This design was run with modified .lib files in place of the original ASAP7 PDK's. Gate delays, capacitances and power were changed (see the excerpt below), so these are not the results of the original ASAP7. The PDK's .lef, .gds and wire RC files are unchanged.

--- config.mk ---
export PLATFORM = asap7
export DESIGN_NAME = fp_mul_seq
export DESIGN_NICKNAME = d
export VERILOG_FILES = /design/src/rtl/fp_mul_seq.sv
export SDC_FILE = /design/constraint.sdc
export NUM_CORES = 1
export LEC_CHECK = 0
export BUFFER_PORTS_ARGS = -buffer_cell BUFx2_ASAP7_75t_R
export CAP_MARGIN = 20
export CORE_MARGIN = 1.2
export CORE_UTILIZATION = 45
export CORNER = TC
export DETAILED_ROUTE_END_ITERATION = 8
export HOLD_SLACK_MARGIN = 8.0
export PLACE_DENSITY = 0.66
export SLEW_MARGIN = 20
export SYNTH_ARGS = -nofsm -noshare
export SYNTH_HDL_FRONTEND = slang
export SYNTH_SLANG_ARGS = --single-unit
export TC_NLDM_LIB_FILES = /design/modified/asap7sc7p5t_AO_RVT_TT_nldm_211120.lib /design/modified/asap7sc7p5t_INVBUF_RVT_TT_nldm_220122.lib /design/modified/asap7sc7p5t_OA_RVT_TT_nldm_211120.lib /design/modified/asap7sc7p5t_SIMPLE_RVT_TT_nldm_211120.lib /design/modified/asap7sc7p5t_SEQ_RVT_TT_nldm_220123.lib
--- constraint.sdc ---
# times in ps, capacitances in fF
create_clock -name clk -period 1082 [get_ports clk]
set_input_delay 216.4 -clock clk [delete_from_list [all_inputs] [get_ports clk]]
set_output_delay 216.4 -clock clk [all_outputs]
set_load 10 [all_outputs]
--- src/rtl/fp_mul_seq.sv ---
// Sequential IEEE-754 multiplier (shift-add significand, one-cycle normalise/round), width-generic.
// Latency MAN_W+3 cycles (1 for special operands); result held in DONE until ready_out, no input accepted while busy.
module fp_mul_seq #(
   parameter int EXP_W = 8,
   parameter int MAN_W = 23
) (
   input  logic                       clk,
   input  logic                       reset,
   input  logic                       valid_in,
   output logic                       ready_in,
   input  logic [1+EXP_W+MAN_W-1:0]   A,
   input  logic [1+EXP_W+MAN_W-1:0]   B,
   input  logic [1:0]                 round_mode,
   output logic                       valid_out,
   input  logic                       ready_out,
   output logic [1+EXP_W+MAN_W-1:0]   result,
   output logic                       error,
   output logic                       overflow,
   output logic                       underflow,
   output logic                       inexact
);

   localparam int W      = 1 + EXP_W + MAN_W;
   localparam int SIG_W  = MAN_W + 1;
   localparam int PROD_W = 2 * SIG_W;
   localparam int XW     = EXP_W + 2;
   localparam int CNT_W  = $clog2(SIG_W + 1);

   localparam logic signed [XW-1:0] BIAS     = XW'(2 ** (EXP_W - 1) - 1);
   localparam logic signed [XW-1:0] EXP_MAX  = XW'(2 ** EXP_W - 1);
   localparam logic signed [XW-1:0] EXP_ZERO = '0;
   localparam logic [CNT_W-1:0]     CNT_LAST = CNT_W'(SIG_W - 1);

   typedef enum logic [1:0] {
      S_IDLE,
      S_MUL,
      S_RND,
      S_DONE
   } state_t;

   state_t state, state_nxt;

   logic                    sign_q;
   logic [1:0]              mode_q;
   logic signed [XW-1:0]    exp_q;
   logic [SIG_W-1:0]        mcand_q;
   logic [SIG_W-1:0]        mplier_q;
   logic [PROD_W-1:0]       acc_q;
   logic [CNT_W-1:0]        cnt_q;

   // Operand field decode
   logic             a_sign, b_sign;
   logic [EXP_W-1:0] a_exp, b_exp;
   logic [MAN_W-1:0] a_frac, b_frac;
   logic             a_zero, b_zero, a_inf, b_inf, a_nan, b_nan;
   logic             spec_nan, spec_inf, spec_zero, special;
   logic [W-1:0]     spec_res;

   assign a_sign = A[W-1];
   assign b_sign = B[W-1];
   assign a_exp  = A[W-2:MAN_W];
   assign b_exp  = B[W-2:MAN_W];
   assign a_frac = A[MAN_W-1:0];
   assign b_frac = B[MAN_W-1:0];

   assign a_zero = (a_exp == '0);
   assign b_zero = (b_exp == '0);
   assign a_inf  = (&a_exp) && (a_frac == '0);
   assign b_inf  = (&b_exp) && (b_frac == '0);
   assign a_nan  = (&a_exp) && (|a_frac);
   assign b_nan  = (&b_exp) && (|b_frac);

   assign spec_nan  = a_nan || b_nan || (a_inf && b_zero) || (b_inf && a_zero);
   assign spec_inf  = a_inf || b_inf;
   assign spec_zero = a_zero || b_zero;
   assign special   = spec_nan || spec_inf || spec_zero;

   always_comb begin
      spec_res = '0;
      if (spec_nan)
         spec_res = {1'b0, {EXP_W{1'b1}}, 1'b1, {(MAN_W-1){1'b0}}};
      else if (spec_inf)
         spec_res = {a_sign ^ b_sign, {EXP_W{1'b1}}, {MAN_W{1'b0}}};
      else
         spec_res = {a_sign ^ b_sign, {(W-1){1'b0}}};
   end

   // One shift-add step: add into the upper half, then shift the accumulator right
   logic [SIG_W:0]    add_sum;
   logic [PROD_W-1:0] acc_nxt;

   assign add_sum = {1'b0, acc_q[PROD_W-1:SIG_W]} + (mplier_q[0] ? {1'b0, mcand_q} : '0);
   assign acc_nxt = {add_sum, acc_q[SIG_W-1:1]};

   // Normalise, round, range check
   logic [PROD_W-1:0]    norm;
   logic [SIG_W-1:0]     sig;
   logic                 g_bit, s_bit, round_up, carry;
   logic [SIG_W:0]       sig_rnd;
   logic [MAN_W-1:0]     frac_f;
   logic signed [XW-1:0] exp_n, exp_f;
   logic                 ovf, unf, inf_ok;
   logic [W-1:0]         rnd_res;

   assign norm    = acc_q[PROD_W-1] ? acc_q : {acc_q[PROD_W-2:0], 1'b0};
   assign sig     = norm[PROD_W-1:SIG_W];
   assign g_bit   = norm[SIG_W-1];
   assign s_bit   = |norm[SIG_W-2:0];
   assign exp_n   = exp_q + $signed({{(XW-1){1'b0}}, acc_q[PROD_W-1]});

   always_comb begin
      round_up = 1'b0;
      case (mode_q)
         2'b00:   round_up = (g_bit || s_bit) && !sign_q;
         2'b01:   round_up = (g_bit || s_bit) && sign_q;
         2'b10:   round_up = g_bit && (s_bit || sig[0]);
         default: round_up = g_bit;
      endcase
   end

   assign sig_rnd = {1'b0, sig} + {{SIG_W{1'b0}}, round_up};
   assign carry   = sig_rnd[SIG_W];
   assign frac_f  = carry ? sig_rnd[MAN_W:1] : sig_rnd[MAN_W-1:0];
   assign exp_f   = exp_n + $signed({{(XW-1){1'b0}}, carry});
   assign ovf     = (exp_f >= EXP_MAX);
   assign unf     = (exp_f <= EXP_ZERO);
   // Directed modes saturate to max-finite when rounding away from the overflow direction
   assign inf_ok  = mode_q[1] || (mode_q == 2'b00 && !sign_q) || (mode_q == 2'b01 && sign_q);

   always_comb begin
      rnd_res = '0;
      if (ovf) begin
         if (inf_ok)
            rnd_res = {sign_q, {EXP_W{1'b1}}, {MAN_W{1'b0}}};
         else
            rnd_res = {sign_q, {(EXP_W-1){1'b1}}, 1'b0, {MAN_W{1'b1}}};
      end else if (unf) begin
         rnd_res = {sign_q, {(W-1){1'b0}}};
      end else begin
         rnd_res = {sign_q, exp_f[EXP_W-1:0], frac_f};
      end
   end

   // Control FSM
   always_ff @(posedge clk) begin
      if (reset)
         state <= S_IDLE;
      else
         state <= state_nxt;
   end

   always_comb begin
      state_nxt = state;
      ready_in  = 1'b0;
      valid_out = 1'b0;
      case (state)
         S_IDLE: begin
            ready_in = 1'b1;
            if (valid_in)
               state_nxt = special ? S_DONE : S_MUL;
         end
         S_MUL: begin
            if (cnt_q == CNT_LAST)
               state_nxt = S_RND;
         end
         S_RND: begin
            state_nxt = S_DONE;
         end
         S_DONE: begin
            valid_out = 1'b1;
            if (ready_out)
               state_nxt = S_IDLE;
         end
         default: state_nxt = S_IDLE;
      endcase
   end

   // Datapath
   always_ff @(posedge clk) begin
      if (reset) begin
         sign_q    <= 1'b0;
         mode_q    <= 2'b00;
         exp_q     <= '0;
         mcand_q   <= '0;
         mplier_q  <= '0;
         acc_q     <= '0;
         cnt_q     <= '0;
         result    <= '0;
         error     <= 1'b0;
         overflow  <= 1'b0;
         underflow <= 1'b0;
         inexact   <= 1'b0;
      end else begin
         case (state)
            S_IDLE: begin
               if (valid_in) begin
                  sign_q   <= a_sign ^ b_sign;
                  mode_q   <= round_mode;
                  exp_q    <= $signed({2'b00, a_exp}) + $signed({2'b00, b_exp}) - BIAS;
                  mcand_q  <= {1'b1, a_frac};
                  mplier_q <= {1'b1, b_frac};
                  acc_q    <= '0;
                  cnt_q    <= '0;
                  if (special) begin
                     result    <= spec_res;
                     error     <= spec_nan;
                     overflow  <= 1'b0;
                     underflow <= 1'b0;
                     inexact   <= 1'b0;
                  end
               end
            end
            S_MUL: begin
               acc_q    <= acc_nxt;
               mplier_q <= {1'b0, mplier_q[SIG_W-1:1]};
               cnt_q    <= cnt_q + 1'b1;
            end
            S_RND: begin
               result    <= rnd_res;
               error     <= 1'b0;
               overflow  <= ovf;
               underflow <= unf && !ovf;
               inexact   <= g_bit || s_bit || ovf || unf;
            end
            default: ;
         endcase
      end
   end

endmodule
--- asap7_excerpts/config.mk ---
# From asap7/config.mk (excerpt)
# A value set with ?= is a default, which the design's own settings replace.
export DONT_USE_CELLS          = *x1p*_ASAP7* *xp*_ASAP7*
export DONT_USE_CELLS          += SDF* ICG*
export IO_PLACER_H             ?= M4
export IO_PLACER_V             ?= M5
export MIN_ROUTING_LAYER       ?= M2
export MIN_CLK_ROUTING_LAYER   ?= M4
export MAX_ROUTING_LAYER       ?= M7
--- asap7_excerpts/tech.lef ---
# From asap7/lef/asap7_tech_1x_201209.lef (excerpt)
LAYER M2
  TYPE ROUTING ;
  DIRECTION HORIZONTAL ;
  WIDTH 0.018 ;
  PITCH 0.045 0.036 ;
END M2
LAYER M3
  TYPE ROUTING ;
  DIRECTION VERTICAL ;
  PITCH 0.036 ;
  WIDTH 0.018 ;
END M3
LAYER M4
  TYPE ROUTING ;
  DIRECTION HORIZONTAL ;
  PITCH 0.048 ;
  WIDTH 0.024 ;
END M4
LAYER M5
  TYPE ROUTING ;
  DIRECTION VERTICAL ;
  PITCH 0.048 ;
  WIDTH 0.024 ;
END M5
LAYER M6
  TYPE ROUTING ;
  DIRECTION HORIZONTAL ;
  PITCH 0.064 ;
  WIDTH 0.032 ;
END M6
LAYER M7
  TYPE ROUTING ;
  DIRECTION VERTICAL ;
  PITCH 0.064 ;
  WIDTH 0.032 ;
  TYPE ROUTING ;
  DIRECTION VERTICAL ;
END M7
# From asap7/lef/asap7sc7p5t_28_R_1x_220121a.lef (excerpt)
SITE asap7sc7p5t
  CLASS CORE ;
  SIZE 0.054 BY 0.270 ;
END asap7sc7p5t
--- asap7_excerpts/setRC.tcl ---
# From asap7/setRC.tcl (excerpt)
# kohm/um and fF/um, for estimates until the routed wires are extracted.
set_layer_rc -layer M2 -resistance 4.62311E-02 -capacitance 1.84542E-01
set_layer_rc -layer M3 -resistance 3.63251E-02 -capacitance 1.53955E-01
set_layer_rc -layer M4 -resistance 2.03083E-02 -capacitance 1.89434E-01
set_layer_rc -layer M5 -resistance 1.93005E-02 -capacitance 1.71593E-01
set_layer_rc -layer M6 -resistance 1.18619E-02 -capacitance 1.76146E-01
set_layer_rc -layer M7 -resistance 1.25311E-02 -capacitance 1.47030E-01
set_wire_rc -signal -resistance 3.23151E-02 -capacitance 1.73323E-01
set_wire_rc -clock -resistance 5.13971E-02 -capacitance 1.44549E-01
--- asap7_excerpts/modified/cells.lib ---
/* modified .lib: these are not the original PDK's values */
/* Excerpt of the modified library that the flow read. Cells: for some kinds of gate, the type with
   the most instances after synthesis (run 1). Some cells of the worst setup path after layout (run
   1) are included. Delay tables are given for some arcs of that path, cut to the rows and columns
   near its slews and loads. Of an arc's conditions, only those that set its delay on the path are
   kept. The other tables are samples, cut to their first index points. Units and nominal
   conditions, the same in each file, are given once. Everything else is left out. */
/* /design/modified/asap7sc7p5t_AO_RVT_TT_nldm_211120.lib (modified) */
library (asap7sc7p5t_AO_RVT_TT_nldm_211120) {
  delay_model : table_lookup;
  capacitive_load_unit (1,ff);
  leakage_power_unit : "1pW";
  time_unit : "1ps";
  voltage_unit : "1V";
  nom_voltage : 0.7;
  lu_table_template (delay_template_7x7_x1) {
    variable_1 : input_net_transition;
    variable_2 : total_output_net_capacitance;
  }
  cell (AO21x1_ASAP7_75t_R) {
    area : 0.08748;
    leakage_power () {
      value : 60.6665;
    }
    pin (Y) {
      direction : output;
      function : "(A1 * A2) + (B)";
      max_capacitance : 46.08;
    }
    pin (A1) {
      direction : input;
      capacitance : 0.428139;
    }
    pin (A2) {
      direction : input;
      capacitance : 0.438915;
    }
    pin (B) {
      direction : input;
      capacitance : 0.439467;
    }
  }
  cell (AOI211x1_ASAP7_75t_R) {
    area : 0.17496;
    pin (Y) {
      direction : output;
      function : "(!A1 * !B * !C) + (!A2 * !B * !C)";
      max_capacitance : 46.08;
      timing () {
        related_pin : "A2";
        timing_sense : negative_unate;
        timing_type : combinational;
        cell_rise (delay_template_7x7_x1) {
          index_1 ("5, 10");
          index_2 ("2.88, 5.76");
          values ( \
            "24.8861, 40.8953", \
            "26.1057, 42.1392" \
          );
        }
      }
    }
    pin (A1) {
      direction : input;
      capacitance : 0.632441;
    }
    pin (A2) {
      direction : input;
      capacitance : 0.696895;
    }
    pin (B) {
      direction : input;
      capacitance : 0.678117;
    }
    pin (C) {
      direction : input;
      capacitance : 0.742426;
    }
  }
}
/* /design/modified/asap7sc7p5t_INVBUF_RVT_TT_nldm_220122.lib (modified) */
library (asap7sc7p5t_INVBUF_RVT_TT_nldm_211120) {
  lu_table_template (delay_template_7x7_x1) {
    variable_1 : input_net_transition;
    variable_2 : total_output_net_capacitance;
  }
  power_lut_template (power_template_7x7_x1) {
    variable_1 : input_transition_time;
    variable_2 : total_output_net_capacitance;
  }
  cell (BUFx2_ASAP7_75t_R) {
    area : 0.0729;
    leakage_power () {
      value : 83.2199;
    }
    pin (Y) {
      direction : output;
      function : "A";
      max_capacitance : 92.16;
      internal_power () {
        related_pin : "A";
        rise_power (power_template_7x7_x1) {
          index_1 ("5, 10, 20");
          index_2 ("1.44, 2.88, 5.76");
          values ( \
            "0.126869, 0.132936, 0.138415", \
            "0.124208, 0.129771, 0.135976", \
            "0.11867, 0.122221, 0.126205" \
          );
        }
      }
    }
    pin (A) {
      direction : input;
      capacitance : 0.59305;
    }
  }
  cell (BUFx3_ASAP7_75t_R) {
    area : 0.08748;
    pin (Y) {
      direction : output;
      function : "A";
      max_capacitance : 92.16;
      timing () {
        related_pin : "A";
        timing_sense : positive_unate;
        timing_type : combinational;
        cell_fall (delay_template_7x7_x1) {
          index_1 ("20, 40");
          index_2 ("23.04, 46.08");
          values ( \
            "40.0875, 61.3762", \
            "45.6292, 66.8817" \
          );
        }
      }
    }
    pin (A) {
      direction : input;
      capacitance : 0.698845;
    }
  }
  cell (INVx1_ASAP7_75t_R) {
    area : 0.04374;
    leakage_power () {
      value : 43.485;
    }
    pin (Y) {
      direction : output;
      function : "!A";
      max_capacitance : 46.08;
      timing () {
        related_pin : "A";
        timing_sense : negative_unate;
        timing_type : combinational;
        cell_rise (delay_template_7x7_x1) {
          index_1 ("5, 10");
          index_2 ("0.72, 1.44, 2.88");
          values ( \
            "8.01229, 11.4158, 18.0676", \
            "10.0913, 13.4744, 20.083" \
          );
        }
      }
    }
    pin (A) {
      direction : input;
      capacitance : 0.483544;
    }
  }
}
/* /design/modified/asap7sc7p5t_OA_RVT_TT_nldm_211120.lib (modified) */
library (asap7sc7p5t_OA_RVT_TT_nldm_211120) {
  lu_table_template (delay_template_7x7_x1) {
    variable_1 : input_net_transition;
    variable_2 : total_output_net_capacitance;
  }
  power_lut_template (power_template_7x7_x1) {
    variable_1 : input_transition_time;
    variable_2 : total_output_net_capacitance;
  }
  cell (OA211x2_ASAP7_75t_R) {
    area : 0.11664;
    leakage_power () {
      value : 123.588;
    }
    pin (Y) {
      direction : output;
      function : "(A1 * B * C) + (A2 * B * C)";
      max_capacitance : 92.16;
      internal_power () {
        related_pin : "C";
        when : "(!A1 * A2 * B)";
        rise_power (power_template_7x7_x1) {
          index_1 ("5, 10, 20");
          index_2 ("1.44, 2.88, 5.76");
          values ( \
            "0.145961, 0.150755, 0.156881", \
            "0.144432, 0.149334, 0.155881", \
            "0.143343, 0.14787, 0.154022" \
          );
        }
      }
    }
    pin (A1) {
      direction : input;
      capacitance : 0.468568;
    }
    pin (A2) {
      direction : input;
      capacitance : 0.496232;
    }
    pin (B) {
      direction : input;
      capacitance : 0.37806;
    }
    pin (C) {
      direction : input;
      capacitance : 0.388276;
    }
  }
  cell (OA21x2_ASAP7_75t_R) {
    area : 0.10206;
    pin (Y) {
      direction : output;
      function : "(A1 * B) + (A2 * B)";
      max_capacitance : 92.16;
      timing () {
        related_pin : "A2";
        timing_sense : positive_unate;
        timing_type : combinational;
        cell_rise (delay_template_7x7_x1) {
          index_1 ("10, 20, 40");
          index_2 ("1.44, 2.88");
          values ( \
            "26.5703, 31.0156", \
            "30.3486, 34.8346", \
            "36.8541, 41.4015" \
          );
        }
      }
    }
    pin (A1) {
      direction : input;
      capacitance : 0.532497;
    }
    pin (A2) {
      direction : input;
      capacitance : 0.561495;
    }
    pin (B) {
      direction : input;
      capacitance : 0.549748;
    }
  }
}
/* /design/modified/asap7sc7p5t_SIMPLE_RVT_TT_nldm_211120.lib (modified) */
library (asap7sc7p5t_SIMPLE_RVT_TT_nldm_211120) {
  lu_table_template (delay_template_7x7_x1) {
    variable_1 : input_net_transition;
    variable_2 : total_output_net_capacitance;
  }
  cell (AND2x2_ASAP7_75t_R) {
    area : 0.08748;
    leakage_power () {
      value : 79.3866;
    }
    pin (Y) {
      direction : output;
      function : "(A * B)";
      max_capacitance : 92.16;
    }
    pin (A) {
      direction : input;
      capacitance : 0.43016;
    }
    pin (B) {
      direction : input;
      capacitance : 0.468427;
    }
  }
  cell (AND3x2_ASAP7_75t_R) {
    area : 0.10206;
    pin (Y) {
      direction : output;
      function : "(A * B * C)";
      max_capacitance : 92.16;
      timing () {
        related_pin : "A";
        timing_sense : positive_unate;
        timing_type : combinational;
        cell_rise (delay_template_7x7_x1) {
          index_1 ("40, 80, 160");
          index_2 ("2.88, 5.76, 11.52");
          values ( \
            "47.1319, 55.2102, 69.404", \
            "56.9612, 65.1853, 79.6671", \
            "70.7198, 78.8952, 93.3741" \
          );
        }
      }
    }
    pin (A) {
      direction : input;
      capacitance : 0.525508;
    }
    pin (B) {
      direction : input;
      capacitance : 0.490216;
    }
    pin (C) {
      direction : input;
      capacitance : 0.519861;
    }
  }
  cell (FAx1_ASAP7_75t_R) {
    area : 0.20412;
    pin (CON) {
      direction : output;
      function : "(!A * !B) + (!A * !CI) + (!B * !CI)";
      max_capacitance : 46.08;
      timing () {
        related_pin : "CI";
        timing_sense : negative_unate;
        timing_type : combinational;
        when : "(A * !B)";
        cell_fall (delay_template_7x7_x1) {
          index_1 ("20, 40");
          index_2 ("2.88, 5.76");
          values ( \
            "39.2957, 59.8192", \
            "47.3231, 68.0942" \
          );
        }
      }
    }
    pin (SN) {
      direction : output;
      function : "(A * B * !CI) + (A * !B * CI) + (!A * B * CI) + (!A * !B * !CI)";
      max_capacitance : 46.08;
    }
    pin (A) {
      direction : input;
      capacitance : 1.97312;
    }
    pin (B) {
      direction : input;
      capacitance : 2.15645;
    }
    pin (CI) {
      direction : input;
      capacitance : 1.61402;
    }
  }
  cell (MAJx2_ASAP7_75t_R) {
    area : 0.13122;
    leakage_power () {
      value : 198.607;
    }
    pin (Y) {
      direction : output;
      function : "(A * B) + (A * C) + (B * C)";
      max_capacitance : 92.16;
    }
    pin (A) {
      direction : input;
      capacitance : 0.645427;
    }
    pin (B) {
      direction : input;
      capacitance : 1.21793;
    }
    pin (C) {
      direction : input;
      capacitance : 1.03573;
    }
  }
  cell (NAND2x1_ASAP7_75t_R) {
    area : 0.08748;
    leakage_power () {
      value : 79.3749;
    }
    pin (Y) {
      direction : output;
      function : "(!A) + (!B)";
      max_capacitance : 46.08;
      timing () {
        related_pin : "A";
        timing_sense : negative_unate;
        timing_type : combinational;
        cell_rise (delay_template_7x7_x1) {
          index_1 ("5, 10");
          index_2 ("0.72, 1.44, 2.88");
          values ( \
            "7.05643, 9.07208, 13.0035", \
            "8.2229, 10.3047, 14.223" \
          );
        }
      }
    }
    pin (A) {
      direction : input;
      capacitance : 1.15851;
    }
    pin (B) {
      direction : input;
      capacitance : 1.15869;
    }
  }
  cell (NOR2x1_ASAP7_75t_R) {
    area : 0.08748;
    leakage_power () {
      value : 45.9552;
    }
    pin (Y) {
      direction : output;
      function : "(!A * !B)";
      max_capacitance : 46.08;
    }
    pin (A) {
      direction : input;
      capacitance : 0.86117;
    }
    pin (B) {
      direction : input;
      capacitance : 0.874775;
    }
  }
  cell (NOR3x1_ASAP7_75t_R) {
    area : 0.16038;
    pin (Y) {
      direction : output;
      function : "(!A * !B * !C)";
      max_capacitance : 46.08;
      timing () {
        related_pin : "C";
        timing_sense : negative_unate;
        timing_type : combinational;
        cell_rise (delay_template_7x7_x1) {
          index_1 ("20, 40, 80");
          index_2 ("1.44, 2.88, 5.76");
          values ( \
            "13.9181, 18.1777, 26.6123", \
            "16.4648, 21.127, 29.7495", \
            "19.7618, 25.2062, 34.8655" \
          );
        }
      }
    }
    pin (A) {
      direction : input;
      capacitance : 1.13162;
    }
    pin (B) {
      direction : input;
      capacitance : 1.09926;
    }
    pin (C) {
      direction : input;
      capacitance : 1.06227;
    }
  }
  cell (OR2x2_ASAP7_75t_R) {
    area : 0.08748;
    leakage_power () {
      value : 84.1042;
    }
    pin (Y) {
      direction : output;
      function : "(A) + (B)";
      max_capacitance : 92.16;
      timing () {
        related_pin : "A";
        timing_sense : positive_unate;
        timing_type : combinational;
        cell_fall (delay_template_7x7_x1) {
          index_1 ("10, 20, 40");
          index_2 ("2.88, 5.76, 11.52");
          values ( \
            "31.4608, 37.8337, 49.0832", \
            "34.3784, 40.7472, 52.0068", \
            "39.616, 46.0547, 57.2404" \
          );
        }
      }
    }
    pin (A) {
      direction : input;
      capacitance : 0.587792;
    }
    pin (B) {
      direction : input;
      capacitance : 0.604086;
    }
  }
  cell (XNOR2x2_ASAP7_75t_R) {
    area : 0.16038;
    leakage_power () {
      value : 127.73;
    }
    pin (Y) {
      direction : output;
      function : "(A * B) + (!A * !B)";
      max_capacitance : 92.16;
      timing () {
        related_pin : "B";
        timing_sense : negative_unate;
        timing_type : combinational;
        when : "!A";
        cell_fall (delay_template_7x7_x1) {
          index_1 ("20, 40, 80");
          index_2 ("1.44, 2.88, 5.76");
          values ( \
            "30.5906, 33.5064, 38.2574", \
            "33.7294, 36.6414, 41.3886", \
            "38.2329, 41.1238, 45.8564" \
          );
        }
      }
    }
    pin (A) {
      direction : input;
      capacitance : 0.943475;
    }
    pin (B) {
      direction : input;
      capacitance : 0.912138;
    }
  }
}
/* /design/modified/asap7sc7p5t_SEQ_RVT_TT_nldm_220123.lib (modified) */
library (asap7sc7p5t_SEQ_RVT_TT_nldm_220123) {
  lu_table_template (delay_template_7x7) {
    variable_1 : input_net_transition;
    variable_2 : total_output_net_capacitance;
  }
  power_lut_template (passive_power_template_7x1) {
    variable_1 : input_transition_time;
  }
  cell (DFFHQNx1_ASAP7_75t_R) {
    area : 0.2916;
    leakage_power () {
      value : 241.224;
    }
    pin (QN) {
      direction : output;
      function : "IQN";
      max_capacitance : 46.08;
      timing () {
        related_pin : "CLK";
        timing_sense : non_unate;
        timing_type : rising_edge;
        cell_fall (delay_template_7x7) {
          index_1 ("10, 20");
          index_2 ("1.44, 2.88");
          values ( \
            "66.5055, 77.0675", \
            "70.662, 81.222" \
          );
        }
      }
    }
    pin (CLK) {
      direction : input;
      capacitance : 0.403526;
      internal_power () {
        when : "(!D * !QN)";
        fall_power (passive_power_template_7x1) {
          index_1 ("5, 10");
          values ( \
            "0.476285, 0.473436" \
          );
        }
      }
    }
    pin (D) {
      direction : input;
      capacitance : 0.474999;
    }
    ff (IQN,IQNN) {
      clocked_on : "CLK";
      next_state : "!D";
    }
  }
}
# results with the modified .lib
# ---- Yosys cells after proc, flatten, opt, wreduce, memory -nomap -nowiden
# Cells that the tools add are included.
dict set report op_classes {
  addsub 7
  n_mul 0
  div 0
  order_cmp 2
  n_eq_ne 10
  n_shift 0
  mux 33
  bitwise_logic 1
  reduce_logical 44
}
# op n
set op_table {}
lappend op_table {{32-bit 2-to-1 mux} 3}
lappend op_table {{48-bit 2-to-1 mux} 2}
lappend op_table {{48-bit case mux with 2 select lines} 1}
lappend op_table {{31-bit 2-to-1 mux} 3}
lappend op_table {{24-bit 2-to-1 mux} 3}
lappend op_table {{23-bit OR reduction} 3}
lappend op_table {{32-bit case mux with 2 select lines} 1}
lappend op_table {{24-bit case mux with 2 select lines} 1}
lappend op_table {{23-bit zero test} 2}
lappend op_table {{24-bit by 1-bit adder with 25-bit output} 1}
lappend op_table {{24-bit by 24-bit adder with 25-bit output} 1}
lappend op_table {{23-bit 2-to-1 mux} 1}
lappend op_table {{10-bit by 2-bit adder with 10-bit output} 2}
lappend op_table {{8-bit zero test} 2}
lappend op_table {{8-bit AND reduction} 2}
lappend op_table {{1-bit logical OR} 13}
lappend op_table {{1-bit logical AND} 12}
lappend op_table {{10-bit by 9-bit greater-or-equal comparator with 1-bit output, second input constant} 1}
lappend op_table {{10-bit by 1-bit less-or-equal comparator with 1-bit output, second input constant} 1}
lappend op_table {{5-bit case mux with 2 select lines} 1}
lappend op_table {{9-bit by 7-bit subtractor with 10-bit output, second input constant} 1}
lappend op_table {{8-bit by 8-bit adder with 9-bit output} 1}
lappend op_table {{2-bit 2-to-1 mux} 4}
lappend op_table {{2-bit != test, second input constant} 4}
lappend op_table {{15 further kinds} 31}
dict set report totals {
  register_bits 152
  latch_bits 0
  ramBits 0
  romBits 0
  out_inout_bits 38
  mem_count 0
}

# ---- Longest topological paths before layout
# Gate-level depths: netlist (run 1).
dict set report logic_depth {
  word_depth 11
  ltp_mapped 21
  mapped_depth_nobuf 17
}

# ---- Worst setup path after synthesis (run 1)
# Ideal clock, no wire load.
dict set report synth_path {
  path_kind {register to register}
  startpoint {reg acc_q[10]}
  endpoint {reg result[16]}
  setup_ps 25.8
  t_arrival_ps 737.5
  slack_ps 318.7
  path_stages_with_launch 19
  path_buffers 1
  path_cell_list {DFFHQNx1 > OA211x2 > AND5x1 > AO31x2 > AOI211x1 > AND3x2 > AND5x1 > AND4x1 > FAx1 > OR5x1 > OR3x1 > NOR3x1 > XNOR2x2 > OR2x2 > NOR2x1 > BUFx2 > OAI21x1 > OAI21x1 > AND3x2}
}
dict set report synth_between {
  elab_chain_cells 11
}
# item line_no
set synth_lines {}
lappend synth_lines {{from (decl)} 48} ;# logic [PROD_W-1:0] acc_q;
lappend synth_lines {{from (signal assigned)} 214} ;# acc_q <= acc_nxt;
lappend synth_lines {{48-bit 2-to-1 mux *} 105} ;# assign norm = acc_q[PROD_W-1] ? acc_q : {acc_q[PROD_W-2:0], 1'b0};
lappend synth_lines {{23-bit OR reduction *} 108} ;# assign s_bit = |norm[SIG_W-2:0];
lappend synth_lines {{1-bit logical OR, on equally long branches} {116, 114, 115}}
lappend synth_lines {{1-bit logical AND, on equally long branches} {116, 114, 115}}
lappend synth_lines {{1-bit case mux with 3 select lines *} 113} ;# case (mode_q)
lappend synth_lines {{24-bit by 1-bit adder with 25-bit output *} 121} ;# assign sig_rnd = {1'b0, sig} + {{SIG_W{1'b0}}, round_up};
lappend synth_lines {{10-bit by 2-bit adder with 10-bit output} 124} ;# assign exp_f = exp_n + $signed({{(XW-1){1'b0}}, carry});
lappend synth_lines {{10-bit by 1-bit less-or-equal comparator with 1-bit output} 126} ;# assign unf = (exp_f <= EXP_ZERO);
lappend synth_lines {{31-bit 2-to-1 mux} 137} ;# end else if (unf) begin
lappend synth_lines {{31-bit 2-to-1 mux *} 132} ;# if (ovf) begin
lappend synth_lines {{32-bit case mux with 2 select lines *} 194} ;# case (state)
lappend synth_lines {{to (signal assigned)} 205} ;# result <= spec_res;
lappend synth_lines {{to (signal assigned)} 219} ;# result <= rnd_res;
lappend synth_lines {{to (decl)} 16} ;# output logic [1+EXP_W+MAN_W-1:0] result,
# Every way passes the cells marked *; elsewhere a longest branch is shown, timed or not.
# A chain may end at the register's enable or synchronous reset.

# ---- Worst setup path after layout (run 1)
dict set report layout_path {
  startpoint {reg acc_q[47]}
  endpoint {reg result[0]}
}
dict set report layout_between {
  elab_chain_cells 11
}
# item line_no
set layout_lines {}
lappend layout_lines {{48-bit 2-to-1 mux} 105}
lappend layout_lines {{23-bit OR reduction} 108}
lappend layout_lines {{1-bit logical OR, on equally long branches} {116, 114, 115}}
lappend layout_lines {{1-bit logical AND, on equally long branches} {116, 114, 115}}
lappend layout_lines {{1-bit case mux with 3 select lines} 113}
lappend layout_lines {{24-bit by 1-bit adder with 25-bit output} 121}
lappend layout_lines {{10-bit by 2-bit adder with 10-bit output} 124}
lappend layout_lines {{10-bit by 1-bit less-or-equal comparator with 1-bit output} 126}
lappend layout_lines {{31-bit 2-to-1 mux} 137}
lappend layout_lines {{31-bit 2-to-1 mux *} 132}
lappend layout_lines {{32-bit case mux with 2 select lines *} 194}
# Marks and branches as above.

# ---- Cells and area after synthesis (run 1), for the excerpt's cell types
# lib_cell n area_um2
set synth_cells_by_type {}
lappend synth_cells_by_type {DFFHQNx1 152 44.323}
lappend synth_cells_by_type {BUFx2 119 8.675}
lappend synth_cells_by_type {INVx1 94 4.112}
lappend synth_cells_by_type {AND2x2 93 8.136}
lappend synth_cells_by_type {NAND2x1 83 7.261}
lappend synth_cells_by_type {OA211x2 72 8.398}
lappend synth_cells_by_type {AO21x1 60 5.249}
lappend synth_cells_by_type {XNOR2x2 44 7.057}
lappend synth_cells_by_type {NOR2x1 39 3.412}
lappend synth_cells_by_type {OA21x2 31 3.164}
lappend synth_cells_by_type {AOI211x1 28 4.899}
lappend synth_cells_by_type {OR2x2 26 2.274}
lappend synth_cells_by_type {MAJx2 14 1.837}
lappend synth_cells_by_type {FAx1 10 2.041}
lappend synth_cells_by_type {NOR3x1 4 0.642}
lappend synth_cells_by_type {AND3x2 4 0.408}
lappend synth_cells_by_type {BUFx3 1 0.087}
lappend synth_cells_by_type {{types not in the excerpt (24)} 255 31.391}
lappend synth_cells_by_type {total 1129 143.365}

# ---- Cell delays on the worst setup path of the routed design (run 1)
# Extracted parasitics: loads include the wires, and delays are computed at the effective capacitance, not at the whole load.
dict set report layout_launch {
  path_kind {register to register}
  launch_clk_at_ps 73.5
}
# lib_cell arc edge_in_out wire_delay_in_ps input_transition_ps fanout output_load_fF arc_delay_ps out_arrival_ps
set layout_arcs {}
lappend layout_arcs {DFFHQNx1 {CLK -> QN} {rise -> fall} 0.0 14.5 2 1.70 70.2 143.7}
lappend layout_arcs {BUFx3 {A -> Y} {fall -> fall} 0.1 34.4 38 27.96 45.5 189.4}
lappend layout_arcs {OA211x2 {A2 -> Y} {fall -> fall} 6.2 65.7 1 0.52 56.7 252.2}
lappend layout_arcs {AND5x1 {E -> Y} {fall -> fall} 0.0 15.1 2 1.48 33.6 285.8}
lappend layout_arcs {AO31x2 {A3 -> Y} {fall -> fall} 0.1 16.5 2 1.40 22.3 308.3}
lappend layout_arcs {AOI211x1 {A2 -> Y} {fall -> rise} 0.1 9.0 8 5.51 40.2 348.6}
lappend layout_arcs {AND3x2 {A -> Y} {rise -> rise} 0.8 78.3 15 10.88 76.7 426.1}
lappend layout_arcs {AND5x1 {D -> Y} {rise -> rise} 2.0 67.6 2 2.09 62.6 490.7}
lappend layout_arcs {AND4x1 {D -> Y} {rise -> rise} 0.1 32.8 1 2.11 47.2 537.9}
lappend layout_arcs {FAx1 {CI -> CON} {rise -> fall} 0.3 31.6 5 3.84 50.7 588.9}
lappend layout_arcs {OR5x1 {E -> Y} {fall -> fall} 0.3 96.6 4 2.90 78.3 667.5}
lappend layout_arcs {OR3x1 {C -> Y} {fall -> fall} 0.2 37.0 3 2.78 48.6 716.2}
lappend layout_arcs {NOR3x1 {C -> Y} {fall -> rise} 0.2 30.3 3 2.53 18.5 734.9}
lappend layout_arcs {XNOR2x2 {B -> Y} {rise -> fall} 0.2 30.3 7 5.57 39.3 774.4}
lappend layout_arcs {OR2x2 {A -> Y} {fall -> fall} 0.6 21.6 4 3.19 35.3 810.4}
lappend layout_arcs {NOR2x1 {B -> Y} {fall -> rise} 0.3 19.5 18 11.65 39.8 850.4}
lappend layout_arcs {AND3x1 {B -> Y} {rise -> rise} 0.8 87.3 1 0.80 42.8 894.0}
lappend layout_arcs {OA21x2 {A2 -> Y} {rise -> rise} 0.1 17.0 1 0.59 26.6 920.7}
lappend layout_arcs {OA21x2 {A2 -> Y} {rise -> rise} 0.0 11.9 1 0.52 24.5 945.1}
dict set report layout_path_end {
  t_arrival_ps 945.2
  t_required_ps 1137.2
  slack_ps 192.0
}

# results with the modified .lib
==> impl_results.md, run 1 <==
* Reg clk slew, reported paths at 16 ps
* Tmin final at 890 ps
* Post-synth top area share at about 30%
* Element type at the critical path end: register
* Max Clk Rate at 1120 MHz
* Dpl hpwl at around 2.1 mm
* Total track usage at 8.40%
* Fin Clk Skew at between 9 and 10 ps
* Ant diodes at 0
* IO Count at around 110
* Port Buf Inserts at 107
* Clock latency on the worst-skew pair at approximately 78 ps
* Least-Margin Pin Slew at around 200 ps
* Synth Register Bits at approximately 150
* Largest net degree at the start of global routing at between 60 and 70
* Antenna Nets Post-Route at 0
* Via/cell ratio at between 7 and 8
* Post_cts resized at 0
* CP Data Required Time at 1137 ps
* Starting DRT DRC Count at 267
* CTS Buf Count at 17
* Crit path arrival time at 945 ps
* WL per Instance at about 2.2 um
* Die X at roughly 20 um
* Setup TNS at 0 ps
* Syn Area/Cell at between 0.1 and 0.15 um2
* Startpoint Class: register
* Final GP Congestion at roughly 0.55
* Main synth FF type: DFFHQNx1
* Synth top area cells: DFFHQNx1, BUFx2, OA211x2
* Post-CTS Hold Buffers at 0
* Fillers at between 1.5k and 2k
* Crit share post-route at 82.3%
* DR pass1 iterations at 4
* Total grt overflow at 0
* Layout Nets at around 1.2k
* Register area share after synthesis at 30.9%
* WL final at 2.87 mm
* PwrDens at 2470 mW/mm2
* Ys Warns at 1
* DRC errors left at 0
* Max H-tree Level at 4
* Max-Cap Viols at 0
* Hold Path Class: register to register
* Leakage power at around 100 nW
* Clock Tree Root: BUFx4
* Synth area leader: DFFHQNx1
* CORE AREA at slightly above 300 um2
* Total power at ~0.38 mW
* RSZ-0062 raised after global routing: false
* Post-CTS Setup Inserts at 0
* Max Slew Vio Count at 0
* Storage cell area at about 44 um2
* DR vias at between 9k and 10k
* Initial Util at between 40% and 50%
* CP Max Fanout at 38
* Ratio of cells with drive above 1 in the final layout at 40.4%
* Final setup viols at 0
* Max_slew headroom at roughly two fifths
* Post-Synthesis Cells at 1129
* Vias in the first global route at approximately 9.0k
* Final core utilization at ~50%
* CTS sink cnt at around 150
* Status: finished clean
* Crit path kind: register to register
* Cell area after synthesis at approximately 140 um2
* Fraction of registers with async set/reset at 0%
* Multi-input logic area at 85.9 um2
* Synth-to-Final Area Change at 6.78%
* Chip Height at around 20 um
* Unique masters post-synth at between 40 and 50
* Worst VDD drop at between 0.8 and 0.9 mV
* CTS tree: done
* Rows at 65
* First-pass GRT wire length at between 4 and 5 mm
* DIE AREA at 410 um2
* Syn Nets at ~1.2k
* Clk buf depth at 2
* Final Hold Violating Endpoints at 0
## per-layer routing
metal / vias up / wire [um] / track usage [%]
M1: 3937 / - / -
M2: 5523 / 1230 / 20.8
M3: 446 / 1330 / 15.9
M4: 62 / 232 / 2.23
M5: 0 / 69 / 1.95
M6: 0 / 0 / 0
M7: - / 0 / 0
## cell type report
cell class                 count  share of cell area, %
tap                          130                   2.48
inverter                      96                   2.77
clock inverter                14                   1.62
sequential                   152                   29.0
timing repair buffer         117                   5.78
clock buffer                  18                   2.28
multi-input combinational    760                   56.1
## Yosys cell counts (26+ instances only)
cell	count
AO21x1	60
OR2x2	26
OAI22x1	37
NAND2x1	83
DFFHQNx1	152
AND3x1	26
AO32x1	29
XNOR2x2	44
NOR2x1	39
AND2x2	93
INVx1	94
OA21x2	31
AOI211x1	28
OA211x2	72
BUFx2	119
## cell usage in the layout, fill, tap and decap left out, types with 37 or more instances in the layout
master    netlist  layout
AO21x1         60      60
NOR2x1         39      39
OAI22x1        37      37
NAND2x1        83      83
OA211x2        72      72
XNOR2x2        44      44
DFFHQNx1      152     151
BUFx2         119     107
INVx1          94      95
AND2x2         93      93
## power breakdown
group	leakage (nW)	total [mW]	internal (mW)	switching (mW)
combinational	63.7	0.0904	0.0345	0.0558
clock	4.71	0.124	0.0541	0.0695
sequential	35.5	0.164	0.153	0.0117
## cell families (layout without fill, tap and decap cells)
logic type / after synthesis / after routing / synth area share [%]
AO/OA/AOI/OAI: 320 / 320 / 27.1
XOR/XNOR: 68 / 68 / 7.63
adder cells (fa/ha/maj): 24 / 24 / 2.71
buffers and inverters: 217 / 245 / 9.16
flip-flops: 152 / 152 / 30.9
AND/OR/NAND/NOR: 348 / 348 / 22.5
## state kept, by name, summed over array words and instances, names as in the netlist, 2 cells and up
register / cells
exp_q: 10
mplier_q: 24
mcand_q: 24
result: 32
cnt_q: 5
state: 2
acc_q: 48
mode_q: 2
## final timing paths
check,start,endpoint,slack [ps],cells after the start
max,acc_q[47]$_SDFFE_PP0P_,result[0]$_SDFFE_PP0P_,192,18
min,mplier_q[7]$_SDFFE_PP0P_,mplier_q[7]$_SDFFE_PP0P_,66,1
max reg2reg,acc_q[47]$_SDFFE_PP0P_,result[0]$_SDFFE_PP0P_,192,18
min reg2reg,mplier_q[7]$_SDFFE_PP0P_,mplier_q[7]$_SDFFE_PP0P_,66,1
## stage by stage
stage               cells  setup slack, ps  instance area (um2)  hold slack, ps
global route         1287              162                  153            67.0
detailed placement   1255              196                  147            65.6
floorplan            1129              319                  143            63.8
global placement     1253              204                  147            65.3
CTS                  1287              198                  153            66.6
finish               1287              192                  153            65.7
## critical path: stages, from the launching register on
cell	delay (ps)
DFFHQNx1	70
BUFx3	46
OA211x2	57
AND5x1	34
AO31x2	22
AOI211x1	40
AND3x2	77
AND5x1	63
AND4x1	47
FAx1	51
OR5x1	78
OR3x1	49
NOR3x1	19
XNOR2x2	39
OR2x2	35
NOR2x1	40
AND3x1	43
OA21x2	27
OA21x2	24
Power figures use the tool's default switching activity.
==> run 2, diff against run 1 <==
==> constraint.sdc (replaced) <==
# times in ps, capacitances in fF
create_clock -name clk -period 915 [get_ports clk]
set_input_delay 183 -clock clk [delete_from_list [all_inputs] [get_ports clk]]
set_output_delay 183 -clock clk [all_outputs]
set_load 10 [all_outputs]
# results with the modified .lib
==> run 2 against run 1 <==
  * Maximum frequency rose by 1.1%
  * Register-to-register slack got worse by 160 ps
  * Combinational power rose by 17%
  * Largest power group unchanged
  * Largest cell class unchanged
  * Clock skew shrank 4.5 ps
  * Flip-flop and latch count stayed put
  * Critical endpoint unchanged
  * Count of clock-buffer cells in the layout unchanged
  * Critical path depth shrank 1
==> impl_results.md, run 2 (synthesis gave the netlist of run 1 again) <==
* Post-CTS Hold Buffers at 0 (unchanged)
* CTS Buf Count at 17 (unchanged)
* Max Slew Vio Count at 0 (unchanged)
* RSZ-0062 raised after global routing: false (unchanged)
* CORE AREA at 312 um2 (unchanged)
* Port Buf Inserts at 107 (unchanged)
* Largest register FFs at 48 (unchanged)
* Die X at 20.2 um (unchanged)
* Max H-tree Level at 4 (unchanged)
* DRC errors left at 0 (unchanged)
* Leakage power at 105 nW (was 104 nW)
* Status: finished clean (unchanged)
* Synth-to-Final Area Change at 7.87% (was 6.78%)
* PnR worst setup slack at 34.8 ps (was 192 ps)
* Largest net degree at the start of global routing at 108 (was 61)
* Clock latency on the worst-skew pair at 74 ps (was 78 ps)
* WL final at 2.92 mm (was 2.87 mm)
* Element type at the critical path end: register (unchanged)
* Crit path kind: register to register (unchanged)
* Storage cell area at 44.3 um2 (unchanged)
* Antenna Nets Post-Route at 0 (unchanged)
* Clk buf depth at 2 (unchanged)
* DIE AREA at 410 um2 (unchanged)
* CTS tree: done (unchanged)
* Max_slew headroom at 45.4% (was 39.3%)
* Most frequent cells in the layout: DFFHQNx1, BUFx2, AND2x2, INVx1, NAND2x1 (was DFFHQNx1, BUFx2, INVx1)
* Worst-path cell chain: OA211x2 -> AND5x1 -> AO31x2 -> AOI211x1 -> AND3x2 -> AND5x1 -> AND4x1 -> FAx1 -> OR5x1 -> OR3x1 -> NOR3x1 -> XNOR2x2 -> OR2x2 -> NOR2x1 -> AND3x1 -> OA21x2 -> OA21x2 (was BUFx3 -> OA211x2 -> AND5x1 -> AO31x2 -> AOI211x1 -> AND3x2 -> AND5x1 -> AND4x1 -> FAx1 -> OR5x1 -> OR3x1 -> NOR3x1 -> XNOR2x2 -> OR2x2 -> NOR2x1 -> AND3x1 -> OA21x2 -> OA21x2)
* Reg-to-reg setup timing slack at 35 ps (was 192 ps)
* Crit-path slowest cell: DFFHQNx1 (was OR5x1)
* Commonest non-fill, non-tap cell in the layout: DFFHQNx1 (unchanged)
* Rows at 65 (unchanged)
* Worst VDD drop at 1.19 mV (was 0.877 mV)
* Hold Path Class: register to register (unchanged)
* Max Clk Rate at 1140 MHz (was 1120 MHz)
* Placed cells at 1256 (was 1255)
* Hold WS at 65.7 ps (about the same)
* Startpoint Class: register (unchanged)
* Crit path arrival time at 936 ps (was 945 ps)
* CP Max Fanout at 18 (was 38)
* Biggest register: acc_q (unchanged)
* Total grt overflow at 0 (unchanged)
* Top Registers: acc_q x48, result x32 (unchanged)
* Post-route cell area at 155 um2 (was 153 um2)
* Total power at 0.456 mW (was 0.378 mW)
* Least-Margin Pin Slew at 175 ps (was 194 ps)
* PwrDens at 2950 mW/mm2 (was 2470 mW/mm2)
* Setup TNS at 0 ps (unchanged)
* First-pass GRT wire length at 4.64 mm (was 4.52 mm)
* Chip Height at 20.2 um (unchanged)
* WL per Instance at 2.27 um (was 2.23 um)
* Worst path max stage delay at 102 ps (was 78 ps)
* Final setup viols at 0 (unchanged)
* Max-Cap Viols at 0 (unchanged)
* Total track usage at 8.62% (was 8.40%)
* Worst Setup SP: acc_q[47]$_SDFFE_PP0P_ (unchanged)
* DR vias at 10.0k (was 9968)
* Clock Tree Root: BUFx4 (unchanged)
* Hold path startpoint: mplier_q[2]$_SDFFE_PP0P_ (was mplier_q[7]$_SDFFE_PP0P_)
* DP Area at 147 um2 (about the same)
* Via/cell ratio at 7.78 (was 7.75)
* IO Count at 108 (unchanged)
* Final Hold Violating Endpoints at 0 (unchanged)
* DR pass1 iterations at 4 (unchanged)
* Ant diodes at 0 (unchanged)
* Vias in the first global route at 9071 (was 9018)
* Multi-input logic area at 85.9 um2 (unchanged)
* Final core utilization at 49.6% (was 49.1%)
* Reg clk slew, reported paths at 14 ps (was 16 ps)
* Fillers at 1610 (was 1626)
* Crit share post-route at 96.2% (was 82.3%)
* Ratio of cells with drive above 1 in the final layout at 40.6% (was 40.4%)
* Dpl hpwl at 2.12 mm (was 2.10 mm)
* Post_cts resized at 0 (unchanged)
* Reg-to-reg startpoint: acc_q[47]$_SDFFE_PP0P_ (unchanged)
* Initial Util at 46.0% (unchanged)
* CP Data Required Time at 971 ps (was 1137 ps)
* Tmin final at 880 ps (was 890 ps)
* Fin Clk Skew at 5.51 ps (was 9.97 ps)
* Layout Nets at 1225 (was 1224)
* Layout Cells excl Fill at 1288 (was 1287)
* Worst slack, placed at 33.8 ps (was 196 ps)
* Post-CTS Setup Inserts at 0 (unchanged)
* Final GP Congestion at 0.549 (about the same)
* CTS sink cnt at 152 (unchanged)
* Starting DRT DRC Count at 322 (was 267)
## run 2: changes by cell type in the layout (fill, tap and decap cells not counted), sizes merged
cell     delta
INV         -6
CKINVDC     +6
BUF         +1
## run 2: worst max-delay path, delay by kind of cell, from the launching register on
| kind | cells | cell delay, ps |
|---|---|---|
| and+or+nand+nor | 10 | 485 |
| adders and majority gates | 1 | 52 |
| DFF | 1 | 102 |
| AOI/OAI and AO/OA | 5 | 178 |
| xor gates and xnor gates | 1 | 39 |
## run 2: area by class of cell
class	instances	share of cell area (%)
sequential	152	28.7
clock inverter	14	2.59
clock buffer	18	2.25
multi-input combinational	760	55.5
timing repair buffer	118	5.74
tap	130	2.45
inverter	96	2.74
## run 2: path summary, 6_finish.rpt
path,endpoint,cells after the start
worst max-delay path,result[0]$_SDFFE_PP0P_,17
worst min-delay path,mplier_q[2]$_SDFFE_PP0P_,1
worst max register to register,result[0]$_SDFFE_PP0P_,17
worst min register to register,mplier_q[2]$_SDFFE_PP0P_,1
## run 2: routing by layer
| layer | share of wire, % | wire (um) | GRT usage (%) | up-vias |
|---|---|---|---|---|
| M1 | - | - | - | 3937 |
| M4 | 8.0 | 235 | 2.28 | 64 |
| M5 | 2.3 | 68 | 1.88 | 0 |
| M3 | 47 | 1390 | 16.5 | 460 |
| M2 | 42 | 1230 | 21.2 | 5562 |
| M7 | 0 | 0 | 0 | - |
| M6 | 0 | 0 | 0 | 0 |
## run 2: where the power goes
part | switching, mW | internal [mW]
registers | 0.0139 | 0.180
clock network | 0.0887 | 0.0669
logic | 0.0662 | 0.0401
total | 0.169 | 0.287
